This design was run with modified .lib files in place of the original ASAP7 PDK's. Gate delays, capacitances and power were changed (see the excerpt below), so these are not the results of the original ASAP7. The PDK's .lef, .gds and wire RC files are unchanged.

===== src/rtl/fan_result_collector.sv =====
// Captures one 32-lane FAN output vector and drains its result-valid lanes, lowest lane first, onto a valid/ready stream.
// Optional build macro FAN_COLLECT_SKIPZERO_EN: lanes whose sum is zero are dropped at capture.
module fan_result_collector #(
  parameter int NUM_IN  = 32,
  parameter int DW_DATA = 32,
  parameter int DW_ROW  = 5,
  parameter int DW_CTRL = 4,
  parameter int DW_LINE = DW_DATA + DW_ROW + DW_CTRL,
  parameter int DW_LANE = 5
) (
  input  logic                      clk,
  input  logic                      rst,
  input  logic                      in_valid,
  output logic                      in_ready,
  input  logic [NUM_IN*DW_LINE-1:0] in,
  output logic                      out_valid,
  input  logic                      out_ready,
  output logic [DW_DATA-1:0]        out_data,
  output logic [DW_ROW-1:0]         out_row,
  output logic [DW_LANE-1:0]        out_lane,
  output logic                      out_last,
  output logic                      busy
);

  // Handshakes: a transfer happens on a clk edge where valid && ready; the
  // source holds its payload stable and never drops valid before that edge.
  typedef enum logic [0:0] {IDLE = 1'b0, DRAIN = 1'b1} state_t;

  state_t               state_q;
  logic [NUM_IN-1:0]    pending_q;
  logic [NUM_IN-1:0]    pending_d;
  logic [DW_DATA-1:0]   data_q [NUM_IN];
  logic [DW_ROW-1:0]    row_q  [NUM_IN];

  logic [NUM_IN-1:0]    cap_mask;
  logic [DW_DATA-1:0]   lane_data [NUM_IN];
  logic [DW_ROW-1:0]    lane_row  [NUM_IN];
  logic [DW_CTRL-1:0]   lane_ctrl [NUM_IN];
  logic [DW_LANE-1:0]   sel_idx;
  logic [NUM_IN-1:0]    sel_onehot;
  logic                 one_left;
  logic                 unused_ctrl;

  for (genvar g = 0; g < NUM_IN; g++) begin : g_lane
    assign lane_data[g] = in[g*DW_LINE +: DW_DATA];
    assign lane_row[g]  = in[g*DW_LINE + DW_DATA +: DW_ROW];
    assign lane_ctrl[g] = in[g*DW_LINE + DW_DATA + DW_ROW +: DW_CTRL];
`ifdef FAN_COLLECT_SKIPZERO_EN
    assign cap_mask[g]  = lane_ctrl[g][0] && (lane_data[g] != '0);
`else
    assign cap_mask[g]  = lane_ctrl[g][0];
`endif
  end

  // Only ctrl[0] carries meaning; the upper control bits are deliberately dropped.
  always_comb begin
    unused_ctrl = 1'b0;
    for (int i = 0; i < NUM_IN; i++) begin
      unused_ctrl = unused_ctrl ^ (^lane_ctrl[i][DW_CTRL-1:1]);
    end
  end

  // Priority encoder: the lowest set pending bit wins.
  always_comb begin
    sel_idx = '0;
    for (int i = NUM_IN - 1; i >= 0; i--) begin
      if (pending_q[i]) sel_idx = DW_LANE'(i);
    end
  end

  assign sel_onehot = NUM_IN'(1) << sel_idx;
  assign one_left   = (pending_q != '0) && ((pending_q & (pending_q - NUM_IN'(1))) == '0);
  assign pending_d  = pending_q & ~sel_onehot;

  always_ff @(posedge clk) begin
    if (rst) begin
      state_q   <= IDLE;
      pending_q <= '0;
      for (int i = 0; i < NUM_IN; i++) begin
        data_q[i] <= '0;
        row_q[i]  <= '0;
      end
    end else begin
      case (state_q)
        IDLE: begin
          if (in_valid) begin
            for (int i = 0; i < NUM_IN; i++) begin
              data_q[i] <= lane_data[i];
              row_q[i]  <= lane_row[i];
            end
            pending_q <= cap_mask;
            if (cap_mask != '0) state_q <= DRAIN;
          end
        end
        DRAIN: begin
          if (out_ready) begin
            pending_q <= pending_d;
            if (one_left) state_q <= IDLE;
          end
        end
        default: state_q <= IDLE;
      endcase
    end
  end

  // Held low during reset so nothing is accepted until the first clean cycle.
  assign in_ready  = (state_q == IDLE) && !rst;
  assign out_valid = (state_q == DRAIN);
  assign busy      = (state_q == DRAIN);
  assign out_last  = (state_q == DRAIN) && one_left;
  assign out_data  = data_q[sel_idx];
  assign out_row   = row_q[sel_idx];
  assign out_lane  = sel_idx;

endmodule


===== config.mk =====
export PLATFORM = asap7
export DESIGN_NAME = fan_result_collector
export DESIGN_NICKNAME = d
export VERILOG_FILES = /design/src/rtl/fan_result_collector.sv
export SDC_FILE = /design/constraint.sdc
export NUM_CORES = 2
export LEC_CHECK = 0
export BUFFER_PORTS_ARGS = -buffer_cell BUFx2_ASAP7_75t_R
export CORE_AREA = 1.2 1.2 53.8 54
export CORNER = WC
export CTS_CLUSTER_SIZE = 14
export DETAILED_ROUTE_END_ITERATION = 7
export DIE_AREA = 0 0 55 55.2
export GPL_TIMING_DRIVEN = 0
export HOLD_SLACK_MARGIN = 15.0
export PLACE_DENSITY_LB_ADDON = 0.08
export SLEW_MARGIN = 15
export SYNTH_ARGS = -nofsm -noshare
export SYNTH_HDL_FRONTEND = slang
export SYNTH_SLANG_ARGS = --single-unit
export WC_NLDM_LIB_FILES = /design/modified/asap7sc7p5t_AO_RVT_SS_nldm_211120.lib /design/modified/asap7sc7p5t_INVBUF_RVT_SS_nldm_220122.lib /design/modified/asap7sc7p5t_OA_RVT_SS_nldm_211120.lib /design/modified/asap7sc7p5t_SIMPLE_RVT_SS_nldm_211120.lib /design/modified/asap7sc7p5t_SEQ_RVT_SS_nldm_220123.lib

===== constraint.sdc =====
# times in ps, capacitances in fF
create_clock -name clk -period 1910 [get_ports clk]
set_input_delay 95.5 -clock clk [delete_from_list [all_inputs] [get_ports clk]]
set_output_delay 95.5 -clock clk [all_outputs]
set_load 1 [all_outputs]

===== asap7_excerpts/config.mk =====
# Excerpt of asap7/config.mk
# A value set with ?= is a default, which the design's own settings replace.
export DONT_USE_CELLS          = *x1p*_ASAP7* *xp*_ASAP7*
export DONT_USE_CELLS          += SDF* ICG*
export IO_PLACER_H             ?= M4
export IO_PLACER_V             ?= M5
export PLACE_DENSITY ?= 0.60
export MIN_ROUTING_LAYER       ?= M2
export MIN_CLK_ROUTING_LAYER   ?= M4
export MAX_ROUTING_LAYER       ?= M7

===== asap7_excerpts/tech.lef =====
# Excerpt of asap7/lef/asap7_tech_1x_201209.lef
LAYER M1
  TYPE ROUTING ;
  DIRECTION VERTICAL ;
  PITCH 0.036 ;
  WIDTH 0.018 ;
END M1
LAYER M2
  TYPE ROUTING ;
  DIRECTION HORIZONTAL ;
  WIDTH 0.018 ;
  PITCH 0.045 0.036 ;
END M2
LAYER M3
  TYPE ROUTING ;
  DIRECTION VERTICAL ;
  PITCH 0.036 ;
  WIDTH 0.018 ;
END M3
LAYER M4
  TYPE ROUTING ;
  DIRECTION HORIZONTAL ;
  PITCH 0.048 ;
  WIDTH 0.024 ;
END M4
LAYER M5
  TYPE ROUTING ;
  DIRECTION VERTICAL ;
  PITCH 0.048 ;
  WIDTH 0.024 ;
END M5
LAYER M6
  TYPE ROUTING ;
  DIRECTION HORIZONTAL ;
  PITCH 0.064 ;
  WIDTH 0.032 ;
END M6
LAYER M7
  TYPE ROUTING ;
  DIRECTION VERTICAL ;
  PITCH 0.064 ;
  WIDTH 0.032 ;
  TYPE ROUTING ;
  DIRECTION VERTICAL ;
END M7
# Excerpt of asap7/lef/asap7sc7p5t_28_R_1x_220121a.lef
SITE asap7sc7p5t
  CLASS CORE ;
  SIZE 0.054 BY 0.270 ;
END asap7sc7p5t

===== asap7_excerpts/setRC.tcl =====
# Excerpt of asap7/setRC.tcl
# kohm/um and fF/um, for estimates until the routed wires are extracted.
set_layer_rc -layer M2 -resistance 4.62311E-02 -capacitance 1.84542E-01
set_layer_rc -layer M3 -resistance 3.63251E-02 -capacitance 1.53955E-01
set_layer_rc -layer M4 -resistance 2.03083E-02 -capacitance 1.89434E-01
set_layer_rc -layer M5 -resistance 1.93005E-02 -capacitance 1.71593E-01
set_layer_rc -layer M6 -resistance 1.18619E-02 -capacitance 1.76146E-01
set_layer_rc -layer M7 -resistance 1.25311E-02 -capacitance 1.47030E-01
set_wire_rc -signal -resistance 3.23151E-02 -capacitance 1.73323E-01
set_wire_rc -clock -resistance 5.13971E-02 -capacitance 1.44549E-01

===== asap7_excerpts/modified/cells.lib =====
/* Modified .lib (not the original ASAP7 values) */
/* An excerpt, not the whole library; the values are the modified ones that the flow read. It holds,
   for a selection of cell families, the type with the most total area after synthesis. Some cells
   of the worst setup path after synthesis are included. Delay tables are given for some arcs of
   that path, cut to the rows and columns near its slews and loads. Where several tables fit an
   arc's edges, the slowest sets its delay; tables that set no delay on this path are left out. The
   other tables are samples, cut to their first index points. All files have the units and
   conditions of the first. Other cells, attributes and tables are omitted. */
/* /design/modified/asap7sc7p5t_AO_RVT_SS_nldm_211120.lib (modified) */
library (asap7sc7p5t_AO_RVT_SS_nldm_211120) {
  delay_model : table_lookup;
  capacitive_load_unit (1,ff);
  leakage_power_unit : "1pW";
  time_unit : "1ps";
  voltage_unit : "1V";
  nom_voltage : 0.63;
  lu_table_template (delay_template_7x7_x1) {
    variable_1 : input_net_transition;
    variable_2 : total_output_net_capacitance;
  }
  power_lut_template (power_template_7x7_x1) {
    variable_1 : input_transition_time;
    variable_2 : total_output_net_capacitance;
  }
  cell (AO32x1_ASAP7_75t_R) {
    area : 0.11664;
    leakage_power () {
      value : 1442.39;
    }
    pin (Y) {
      direction : output;
      function : "(A1 * A2 * A3) + (B1 * B2)";
      internal_power () {
        related_pin : "B2";
        when : "(!A1 * !A2 * !A3 * B1)";
        rise_power (power_template_7x7_x1) {
          index_1 ("5, 10, 20");
          index_2 ("0.72, 1.44");
          values ( \
            "0.0631399, 0.0650881", \
            "0.0620637, 0.064093", \
            "0.0606006, 0.0624114" \
          );
        }
      }
    }
    pin (A1) {
      direction : input;
      capacitance : 0.537025;
      rise_capacitance : 0.533722;
      fall_capacitance : 0.537025;
    }
    pin (A2) {
      direction : input;
      capacitance : 0.440282;
      rise_capacitance : 0.440282;
      fall_capacitance : 0.437198;
    }
    pin (A3) {
      direction : input;
      capacitance : 0.495827;
      rise_capacitance : 0.495827;
      fall_capacitance : 0.491434;
    }
    pin (B1) {
      direction : input;
      capacitance : 0.477701;
      rise_capacitance : 0.477701;
      fall_capacitance : 0.477431;
    }
    pin (B2) {
      direction : input;
      capacitance : 0.429058;
      rise_capacitance : 0.429058;
      fall_capacitance : 0.42424;
    }
  }
  cell (AOI211x1_ASAP7_75t_R) {
    area : 0.17496;
    pin (Y) {
      direction : output;
      function : "(!A1 * !B * !C) + (!A2 * !B * !C)";
      timing () {
        related_pin : "B";
        timing_sense : negative_unate;
        timing_type : combinational;
        when : "(!A1 * A2 * !C)";
        cell_fall (delay_template_7x7_x1) {
          index_1 ("10, 20");
          index_2 ("0.72, 1.44");
          values ( \
            "15.7735, 20.2182", \
            "20.3426, 24.8123" \
          );
        }
      }
    }
    pin (A1) {
      direction : input;
      capacitance : 0.874841;
      rise_capacitance : 0.871854;
      fall_capacitance : 0.874841;
    }
    pin (A2) {
      direction : input;
      capacitance : 0.969291;
      rise_capacitance : 0.958365;
      fall_capacitance : 0.969291;
    }
    pin (B) {
      direction : input;
      capacitance : 0.943133;
      rise_capacitance : 0.933089;
      fall_capacitance : 0.943133;
    }
    pin (C) {
      direction : input;
      capacitance : 1.04007;
      rise_capacitance : 1.04007;
      fall_capacitance : 1.03679;
    }
  }
}
/* /design/modified/asap7sc7p5t_INVBUF_RVT_SS_nldm_220122.lib (modified) */
library (asap7sc7p5t_INVBUF_RVT_SS_nldm_211120) {
  lu_table_template (delay_template_7x7_x1) {
    variable_1 : input_net_transition;
    variable_2 : total_output_net_capacitance;
  }
  cell (BUFx2_ASAP7_75t_R) {
    area : 0.0729;
    leakage_power () {
      value : 1338.99;
    }
    pin (Y) {
      direction : output;
      function : "A";
    }
    pin (A) {
      direction : input;
      capacitance : 0.5065;
      rise_capacitance : 0.5065;
      fall_capacitance : 0.506375;
    }
  }
  cell (BUFx3_ASAP7_75t_R) {
    area : 0.08748;
    pin (Y) {
      direction : output;
      function : "A";
      timing () {
        related_pin : "A";
        timing_sense : positive_unate;
        timing_type : combinational;
        cell_fall (delay_template_7x7_x1) {
          index_1 ("5, 10, 20, 40");
          index_2 ("5.76, 11.52, 23.04");
          values ( \
            "36.5597, 47.3271, 67.7827", \
            "38.2955, 49.0873, 69.5425", \
            "42.2608, 53.0616, 73.5328", \
            "49.765, 60.5613, 80.8867" \
          );
        }
      }
    }
    pin (A) {
      direction : input;
      capacitance : 0.587707;
      rise_capacitance : 0.587656;
      fall_capacitance : 0.587707;
    }
  }
  cell (INVx1_ASAP7_75t_R) {
    area : 0.04374;
    leakage_power () {
      value : 834.446;
    }
    pin (Y) {
      direction : output;
      function : "!A";
    }
    pin (A) {
      direction : input;
      capacitance : 0.648218;
      rise_capacitance : 0.648218;
      fall_capacitance : 0.647485;
    }
  }
  cell (INVx4_ASAP7_75t_R) {
    area : 0.08748;
    pin (Y) {
      direction : output;
      function : "!A";
      timing () {
        related_pin : "A";
        timing_sense : negative_unate;
        timing_type : combinational;
        cell_rise (delay_template_7x7_x1) {
          index_1 ("20, 40, 80");
          index_2 ("5.76, 11.52");
          values ( \
            "13.4431, 19.865", \
            "17.9804, 25.0602", \
            "24.1193, 33.9699" \
          );
        }
      }
    }
    pin (A) {
      direction : input;
      capacitance : 2.43145;
      rise_capacitance : 2.43145;
      fall_capacitance : 2.42931;
    }
  }
}
/* /design/modified/asap7sc7p5t_OA_RVT_SS_nldm_211120.lib (modified) */
library (asap7sc7p5t_OA_RVT_SS_nldm_211120) {
  lu_table_template (delay_template_7x7_x1) {
    variable_1 : input_net_transition;
    variable_2 : total_output_net_capacitance;
  }
  cell (OA211x2_ASAP7_75t_R) {
    area : 0.11664;
    leakage_power () {
      value : 3299.74;
    }
    pin (Y) {
      direction : output;
      function : "(A1 * B * C) + (A2 * B * C)";
      timing () {
        related_pin : "A2";
        timing_sense : positive_unate;
        timing_type : combinational;
        cell_fall (delay_template_7x7_x1) {
          index_1 ("10, 20, 40");
          index_2 ("1.44, 2.88");
          values ( \
            "50.5066, 56.6834", \
            "52.9773, 59.1395", \
            "58.8322, 64.9939" \
          );
        }
      }
    }
    pin (A1) {
      direction : input;
      capacitance : 0.434417;
      rise_capacitance : 0.432052;
      fall_capacitance : 0.434417;
    }
    pin (A2) {
      direction : input;
      capacitance : 0.462147;
      rise_capacitance : 0.462147;
      fall_capacitance : 0.461715;
    }
    pin (B) {
      direction : input;
      capacitance : 0.350344;
      rise_capacitance : 0.350344;
      fall_capacitance : 0.345538;
    }
    pin (C) {
      direction : input;
      capacitance : 0.36015;
      rise_capacitance : 0.36015;
      fall_capacitance : 0.353538;
    }
  }
}
/* /design/modified/asap7sc7p5t_SIMPLE_RVT_SS_nldm_211120.lib (modified) */
library (asap7sc7p5t_SIMPLE_RVT_SS_nldm_211120) {
  lu_table_template (delay_template_7x7_x1) {
    variable_1 : input_net_transition;
    variable_2 : total_output_net_capacitance;
  }
  power_lut_template (power_template_7x7_x1) {
    variable_1 : input_transition_time;
    variable_2 : total_output_net_capacitance;
  }
  cell (AND2x2_ASAP7_75t_R) {
    area : 0.08748;
    pin (Y) {
      direction : output;
      function : "(A * B)";
      timing () {
        related_pin : "B";
        timing_sense : positive_unate;
        timing_type : combinational;
        cell_fall (delay_template_7x7_x1) {
          index_1 ("40, 80");
          index_2 ("1.44, 2.88");
          values ( \
            "47.8645, 53.2637", \
            "60.8999, 66.7949" \
          );
        }
      }
    }
    pin (A) {
      direction : input;
      capacitance : 0.380372;
      rise_capacitance : 0.380372;
      fall_capacitance : 0.371581;
    }
    pin (B) {
      direction : input;
      capacitance : 0.41683;
      rise_capacitance : 0.416405;
      fall_capacitance : 0.41683;
    }
  }
  cell (AND3x1_ASAP7_75t_R) {
    area : 0.08748;
    leakage_power () {
      value : 1070.54;
    }
    pin (Y) {
      direction : output;
      function : "(A * B * C)";
      internal_power () {
        related_pin : "C";
        rise_power (power_template_7x7_x1) {
          index_1 ("5, 10");
          index_2 ("0.72, 1.44, 2.88");
          values ( \
            "0.0541166, 0.0561276, 0.0581953", \
            "0.0528251, 0.0547914, 0.0568571" \
          );
        }
      }
    }
    pin (A) {
      direction : input;
      capacitance : 0.466368;
      rise_capacitance : 0.464989;
      fall_capacitance : 0.466368;
    }
    pin (B) {
      direction : input;
      capacitance : 0.434463;
      rise_capacitance : 0.434463;
      fall_capacitance : 0.426686;
    }
    pin (C) {
      direction : input;
      capacitance : 0.433792;
      rise_capacitance : 0.433792;
      fall_capacitance : 0.424512;
    }
  }
  cell (MAJx2_ASAP7_75t_R) {
    area : 0.13122;
    leakage_power () {
      value : 2744.46;
    }
    pin (Y) {
      direction : output;
      function : "(A * B) + (A * C) + (B * C)";
      timing () {
        related_pin : "A";
        timing_sense : positive_unate;
        timing_type : combinational;
        cell_rise (delay_template_7x7_x1) {
          index_1 ("5, 10");
          index_2 ("1.44, 2.88");
          values ( \
            "22.8312, 27.0716", \
            "23.9295, 28.1581" \
          );
        }
      }
    }
    pin (A) {
      direction : input;
      capacitance : 0.717085;
      rise_capacitance : 0.716716;
      fall_capacitance : 0.717085;
    }
    pin (B) {
      direction : input;
      capacitance : 1.34964;
      rise_capacitance : 1.3388;
      fall_capacitance : 1.34964;
    }
    pin (C) {
      direction : input;
      capacitance : 1.13858;
      rise_capacitance : 1.13858;
      fall_capacitance : 1.13638;
    }
  }
  cell (NAND2x1_ASAP7_75t_R) {
    area : 0.08748;
    leakage_power () {
      value : 1193.28;
    }
    pin (Y) {
      direction : output;
      function : "(!A) + (!B)";
      timing () {
        related_pin : "A";
        timing_sense : negative_unate;
        timing_type : combinational;
        cell_rise (delay_template_7x7_x1) {
          index_1 ("5, 10");
          index_2 ("0.72, 1.44, 2.88");
          values ( \
            "12.2279, 16.1052, 23.6965", \
            "13.5711, 17.4817, 25.1044" \
          );
        }
      }
    }
    pin (A) {
      direction : input;
      capacitance : 1.11913;
      rise_capacitance : 1.11913;
      fall_capacitance : 1.07983;
    }
    pin (B) {
      direction : input;
      capacitance : 1.11858;
      rise_capacitance : 1.11847;
      fall_capacitance : 1.11858;
    }
  }
  cell (NOR2x1_ASAP7_75t_R) {
    area : 0.08748;
    leakage_power () {
      value : 1176.7;
    }
    pin (Y) {
      direction : output;
      function : "(!A * !B)";
      timing () {
        related_pin : "A";
        timing_sense : negative_unate;
        timing_type : combinational;
        cell_rise (delay_template_7x7_x1) {
          index_1 ("5, 10");
          index_2 ("0.72, 1.44, 2.88");
          values ( \
            "10.8769, 14.5039, 21.6789", \
            "12.1499, 15.8039, 23.0084" \
          );
        }
      }
    }
    pin (A) {
      direction : input;
      capacitance : 0.940205;
      rise_capacitance : 0.913092;
      fall_capacitance : 0.940205;
    }
    pin (B) {
      direction : input;
      capacitance : 0.955654;
      rise_capacitance : 0.955654;
      fall_capacitance : 0.953931;
    }
  }
  cell (OR4x1_ASAP7_75t_R) {
    area : 0.10206;
    leakage_power () {
      value : 919.326;
    }
    pin (Y) {
      direction : output;
      function : "(A) + (B) + (C) + (D)";
      timing () {
        related_pin : "B";
        timing_sense : positive_unate;
        timing_type : combinational;
        cell_fall (delay_template_7x7_x1) {
          index_1 ("40, 80, 160");
          index_2 ("0.72, 1.44");
          values ( \
            "47.5946, 52.5811", \
            "53.7635, 58.8679", \
            "62.8305, 68.0566" \
          );
        }
      }
    }
    pin (A) {
      direction : input;
      capacitance : 0.542908;
      rise_capacitance : 0.542908;
      fall_capacitance : 0.540147;
    }
    pin (B) {
      direction : input;
      capacitance : 0.499682;
      rise_capacitance : 0.493411;
      fall_capacitance : 0.499682;
    }
    pin (C) {
      direction : input;
      capacitance : 0.495736;
      rise_capacitance : 0.487988;
      fall_capacitance : 0.495736;
    }
    pin (D) {
      direction : input;
      capacitance : 0.514447;
      rise_capacitance : 0.504985;
      fall_capacitance : 0.514447;
    }
  }
}
/* /design/modified/asap7sc7p5t_SEQ_RVT_SS_nldm_220123.lib (modified) */
library (asap7sc7p5t_SEQ_RVT_SS_nldm_220123) {
  lu_table_template (delay_template_7x7) {
    variable_1 : input_net_transition;
    variable_2 : total_output_net_capacitance;
  }
  power_lut_template (passive_power_template_7x1) {
    variable_1 : input_transition_time;
  }
  cell (DFFHQNx1_ASAP7_75t_R) {
    area : 0.2916;
    leakage_power () {
      value : 4313.09;
    }
    pin (QN) {
      direction : output;
      function : "IQN";
      timing () {
        related_pin : "CLK";
        timing_sense : non_unate;
        timing_type : rising_edge;
        cell_fall (delay_template_7x7) {
          index_1 ("5, 10, 20");
          index_2 ("1.44, 2.88, 5.76");
          values ( \
            "72.6164, 84.9096, 102.807", \
            "74.3165, 86.622, 104.524", \
            "77.7182, 90.0148, 107.924" \
          );
        }
      }
    }
    pin (CLK) {
      direction : input;
      capacitance : 0.580629;
      rise_capacitance : 0.580537;
      fall_capacitance : 0.580629;
      internal_power () {
        when : "(!D * !QN)";
        fall_power (passive_power_template_7x1) {
          index_1 ("5, 10");
          values ( \
            "0.383607, 0.381819" \
          );
        }
      }
    }
    pin (D) {
      direction : input;
      capacitance : 0.682144;
      rise_capacitance : 0.682144;
      fall_capacitance : 0.674254;
    }
    ff (IQN,IQNN) {
      clocked_on : "CLK";
      next_state : "!D";
    }
  }
}

# results with the modified .lib
* Cells and area after synthesis, for the excerpt's cell types
** Instances and area
- DFFHQNx1 :: number 1217, area 354.877 um2
- AO32x1 :: number 1196, area 139.501 um2
- AND3x1 :: number 610, area 53.363 um2
- INVx1 :: number 1217, area 53.232 um2
- OA211x2 :: number 453, area 52.838 um2
- BUFx2 :: number 721, area 52.561 um2
- AOI211x1 :: number 154, area 26.944 um2
- OR4x1 :: number 190, area 19.391 um2
- AND2x2 :: number 29, area 2.537 um2
- BUFx3 :: number 24, area 2.100 um2
- NAND2x1 :: number 22, area 1.925 um2
- NOR2x1 :: number 14, area 1.225 um2
- MAJx2 :: number 2, area 0.262 um2
- INVx4 :: number 1, area 0.087 um2
- types not in the excerpt (23) :: number 453, area 64.516 um2
- all cells :: number 6303, area 825.359 um2

* Worst setup path after synthesis, arc by arc
OpenSTA, ideal clock, no wires.
** Launch
- Path type :: register to output
- Launch clock arrival :: 0.0 ps
** Arcs
- DFFHQNx1 :: timing arc CLK to QN, transitions rise to fall, input transition 0.0 ps, fanout 7, output load 4.37 fF, arc delay 92.5 ps, output arrival 92.5 ps
- AND2x2 :: timing arc B to Y, transitions fall to fall, input transition 64.7 ps, fanout 2, output load 0.89 fF, arc delay 53.7 ps, output arrival 146.2 ps
- OA211x2 :: timing arc A2 to Y, transitions fall to fall, input transition 17.0 ps, fanout 1, output load 0.46 fF, arc delay 48.0 ps, output arrival 194.2 ps
- OA211x2 :: timing arc A2 to Y, transitions fall to fall, input transition 19.8 ps, fanout 1, output load 0.84 fF, arc delay 50.4 ps, output arrival 244.6 ps
- OAI21x1 :: timing arc A2 to Y, transitions fall to rise, input transition 21.8 ps, fanout 1, output load 0.94 fF, arc delay 20.9 ps, output arrival 265.5 ps
- AOI221x1 :: timing arc B1 to Y, transitions rise to fall, input transition 27.0 ps, fanout 9, output load 4.54 fF, arc delay 73.2 ps, output arrival 338.7 ps
- OA21x2 :: timing arc A1 to Y, transitions fall to fall, input transition 127.1 ps, fanout 1, output load 0.59 fF, arc delay 56.2 ps, output arrival 394.9 ps
- BUFx3 :: timing arc A to Y, transitions fall to fall, input transition 17.3 ps, fanout 9, output load 6.48 fF, arc delay 42.6 ps, output arrival 437.5 ps
- INVx4 :: timing arc A to Y, transitions fall to rise, input transition 31.0 ps, fanout 8, output load 6.74 fF, arc delay 17.1 ps, output arrival 454.6 ps
- BUFx3 :: timing arc A to Y, transitions rise to rise, input transition 21.6 ps, fanout 10, output load 5.47 fF, arc delay 40.4 ps, output arrival 495.0 ps
- BUFx2 :: timing arc A to Y, transitions rise to rise, input transition 34.7 ps, fanout 10, output load 4.86 fF, arc delay 50.6 ps, output arrival 545.6 ps
- AO21x1 :: timing arc A2 to Y, transitions rise to rise, input transition 43.5 ps, fanout 1, output load 0.46 fF, arc delay 41.3 ps, output arrival 586.9 ps
- OA211x2 :: timing arc A2 to Y, transitions rise to rise, input transition 18.2 ps, fanout 1, output load 0.93 fF, arc delay 39.1 ps, output arrival 626.0 ps
- AOI211x1 :: timing arc B to Y, transitions rise to fall, input transition 19.4 ps, fanout 1, output load 0.50 fF, arc delay 18.7 ps, output arrival 644.7 ps
- OR4x1 :: timing arc B to Y, transitions fall to fall, input transition 44.1 ps, fanout 1, output load 1.00 fF, arc delay 50.2 ps, output arrival 694.9 ps
** At the end point
- Arrival time :: 694.9 ps
- Data required time :: 1814.5 ps
- Setup slack :: 1119.6 ps

# results with the modified .lib
==> reports/qor.txt <==
VDD IR-drop max = 0.000721 V
clk buf depth = 3
shortest period the worst path allows = 1380 ps
power density relative to cell area = 1500 nW/µm²
maximum number of pins on one net before global-route repair = 15
Area contributors post-synth = DFFHQNx1_ASAP7_75t_R, AO32x1_ASAP7_75t_R, AND3x1_ASAP7_75t_R
flip-flop and latch count after synthesis = 1,217
Worst Clk Skew = 15.4 ps
vias per inst = 8.23
CTS-repair resized insts = 0
Die Y = 55.2 µm
estimated wirelength of the detail-placed design = 35,500 µm
most frequent cells in the layout = BUFx2_ASAP7_75t_R, INVx1_ASAP7_75t_R, DFFHQNx1_ASAP7_75t_R, AO32x1_ASAP7_75t_R, AND3x1_ASAP7_75t_R
worst endpoint data arrival time = 1285 ps
worst max-slew margin expressed relative to the limit = 0.340
synthesized cell area = 825 µm²
Worst Path Max Fanout = 10
later-pin clock latency in the skew report = 157 ps
# placed instances = 8,155
Inserted Diodes = 0
transition at the pin with the smallest max-transition slack = 211 ps
CORE AREA = 2770 µm²
M2 Routed Length = 16,400 µm
routability congestion estimate from global placement = 0.636
share of async-settable or async-resettable flops after synthesis = 0
CP Capture Type = primary output
net count of the finished layout = 11.3k
Area growth syn-to-layout = 39.1%
simple-gate share of the synthesized area = 0.0998
Routed WL per cell = 4.15 µm
wire length of the first global-routing pass = 56,200 µm
sum of negative setup slack = 0 ps
Detail Route Antenna Nets = 0
share of layout cells above drive strength 1 = 0.513
M3 layer wire length in the routed design = 20,000 µm
number of hold violations in the final report = 0
count of final setup violators = 0
Top Ports = 1,362
cell leakage power = 12.7 µW
sequential share of the synthesized area = 0.430
leftover overflow at the end of global routing = 0
Synth Instances = 6,303
vias in the first global route = 71.9k
Worst Path Class, Setup = flop to primary output
die width = 55 µm
non-filler cells, final = 10.6k
global routing usage summed across all routing layers = 0.163
complex-gate fraction of the synthesized area = 0.336
Die Outline Area = 3040 µm²
Max Clock Freq = 725 MHz
post-synth cell types = 37
number of max-slew violations in the final report = 0
clk slew on worst S/H paths = 23 ps
maximum level of the CTS H-tree = 3
clock buffers created by TritonCTS = 97
Syn Area/Cell = 0.131 µm²
IO buf count = 1,262
initial detailed-routing violation count = 1,980
xor-xnor portion of the synthesized cell area = 0
setup repair after global routing missed its margin = false
total routed wirelength = 43,900 µm
number of maximum-capacitance constraint violations = 0
vias after detailed routing = 87.1k
Main synth FF type = DFFHQNx1_ASAP7_75t_R
part of the cycle the worst path needs = 0.723
syn_nets = 7,619
initial standard-cell utilization of the core = 0.298
number of iterations in the first detailed-routing pass = 5
total length of routed M4 wires = 5490 µm
critical path data required time = 1815 ps
clock tree from TritonCTS = built
leading cell type in the layout, fill and taps excluded = BUFx2_ASAP7_75t_R
adder-cell area share of the yosys netlist = 0.000318
clock root buffer = BUFx16f_ASAP7_75t_R
leading area contributor after synthesis = DFFHQNx1_ASAP7_75t_R
classification of the worst-slack hold path = input port to flop
Placement Rows = 195
largest family of logic cells by synthesized area = compound AO/OA/AOI/OAI gates
crit start category = flop
outcome = finished clean
number of synthesis warnings = 1
area share of the largest cell type after synthesis = 0.430
sink count of the clock tree = 1,217
post-detailed-route DRC marker count = 0
buffers inserted during post-CTS setup optimization = 0
## worst max-delay path, cell delays in order (launching register included)
cell and delay (ps):
DFFHQNx1_ASAP7_75t_R 102, AND2x2_ASAP7_75t_R 60, OA211x2_ASAP7_75t_R 50, OA211x2_ASAP7_75t_R 52
OAI21x1_ASAP7_75t_R 25, AOI221x1_ASAP7_75t_R 47, BUFx3_ASAP7_75t_R 55, BUFx3_ASAP7_75t_R 43
BUFx3_ASAP7_75t_R 42, OA21x2_ASAP7_75t_R 39, BUFx3_ASAP7_75t_R 53, INVx4_ASAP7_75t_R 31
BUFx3_ASAP7_75t_R 71, BUFx2_ASAP7_75t_R 92, AND3x1_ASAP7_75t_R 65, OR4x1_ASAP7_75t_R 40
AOI211x1_ASAP7_75t_R 114, OR4x1_ASAP7_75t_R 62, BUFx2_ASAP7_75t_R 46
## flip-flops by register name, summed over array words and instances (netlist names)
name       count
data_q      1024
row_q        160
pending_q     32
busy           1
## cell type report
class	count	area, µm²
fillers	14500	1620
multi-input cells	3106	360
flip-flops and latches	1217	355
repair buffers	3582	261
plain buffers	762	56.9
inverters	1218	53.3
clock buffers	104	42.8
well taps	587	17.1
clock inverters	7	1.88
## power breakdown
part | leakage [µW] | internal, µW | total, µW | switching [µW]
clock network | 0.709 | 198 | 468 | 269
registers | 4.50 | 547 | 575 | 23.5
logic | 7.45 | 226 | 678 | 444
## routing by layer
layer  share of wire  GRT usage
M7                 0          0
M6           0.00020          0
M5             0.047     0.0439
M4              0.13     0.0745
M3              0.45      0.318
M2              0.37      0.364
## through the flow
| stage | setup slack (ps) | total power [µW] | cell area [µm²] | util | hold slack, ps |
|---|---|---|---|---|---|
| after floorplan | 1120 | 988 | 825 | - | 94.2 |
| after global placement | 662 | 1210 | 934 | 0.338 | 95.2 |
| after detailed placement | 732 | 1210 | 935 | 0.338 | 95.7 |
| after CTS | 535 | 1700 | 1100 | 0.398 | -30.9 |
| after global routing | 518 | 1760 | 1150 | 0.415 | 14.5 |
| final | 530 | 1720 | 1150 | 0.415 | 23.9 |
## cells in the mapped netlist (2+ instances only)
library cell,number
DFFHQNx1_ASAP7_75t_R,1217
INVx1_ASAP7_75t_R,1217
AO32x1_ASAP7_75t_R,1196
BUFx2_ASAP7_75t_R,721
AND3x1_ASAP7_75t_R,610
OA211x2_ASAP7_75t_R,453
OR4x1_ASAP7_75t_R,190
AO21x1_ASAP7_75t_R,188
AOI211x1_ASAP7_75t_R,154
AO211x2_ASAP7_75t_R,148
AND2x2_ASAP7_75t_R,29
OA21x2_ASAP7_75t_R,27
BUFx3_ASAP7_75t_R,24
NAND2x1_ASAP7_75t_R,22
OAI21x1_ASAP7_75t_R,15
NOR2x1_ASAP7_75t_R,14
BUFx4f_ASAP7_75t_R,13
AND4x1_ASAP7_75t_R,10
AOI21x1_ASAP7_75t_R,10
OR3x1_ASAP7_75t_R,7
OR2x2_ASAP7_75t_R,6
AO221x1_ASAP7_75t_R,4
AO22x1_ASAP7_75t_R,4
OR5x1_ASAP7_75t_R,4
AND3x2_ASAP7_75t_R,3
BUFx6f_ASAP7_75t_R,3
AND2x4_ASAP7_75t_R,2
MAJx2_ASAP7_75t_R,2
OAI22x1_ASAP7_75t_R,2
## what timing repair did
item / in CTS / in global routing
endpoints found under the hold margin: 1210 / 382
setup endpoints to repair: 0 / 0
hold buffers: 1654 / 663
## kinds of logic (layout without fill, tap and decap cells)
family          after synthesis  in the layout
flops                      1217           1217
simple gates                901            901
buf+inv                    1980           5673
fa+ha+maj                     2              2
compound gates             2203           2203
## final timing paths
path            startpoint       endpoint  slack (ps)  depth (start not counted)
max          pending_q[31]   out_data[13]         530                         18
min                in[399]  data_q[9][30]          24                          3
max reg2reg   pending_q[2]           busy        1202                         11
min reg2reg   data_q[3][9]   data_q[3][9]          96                          2
No activity file was read; power rests on OpenSTA's default activity.
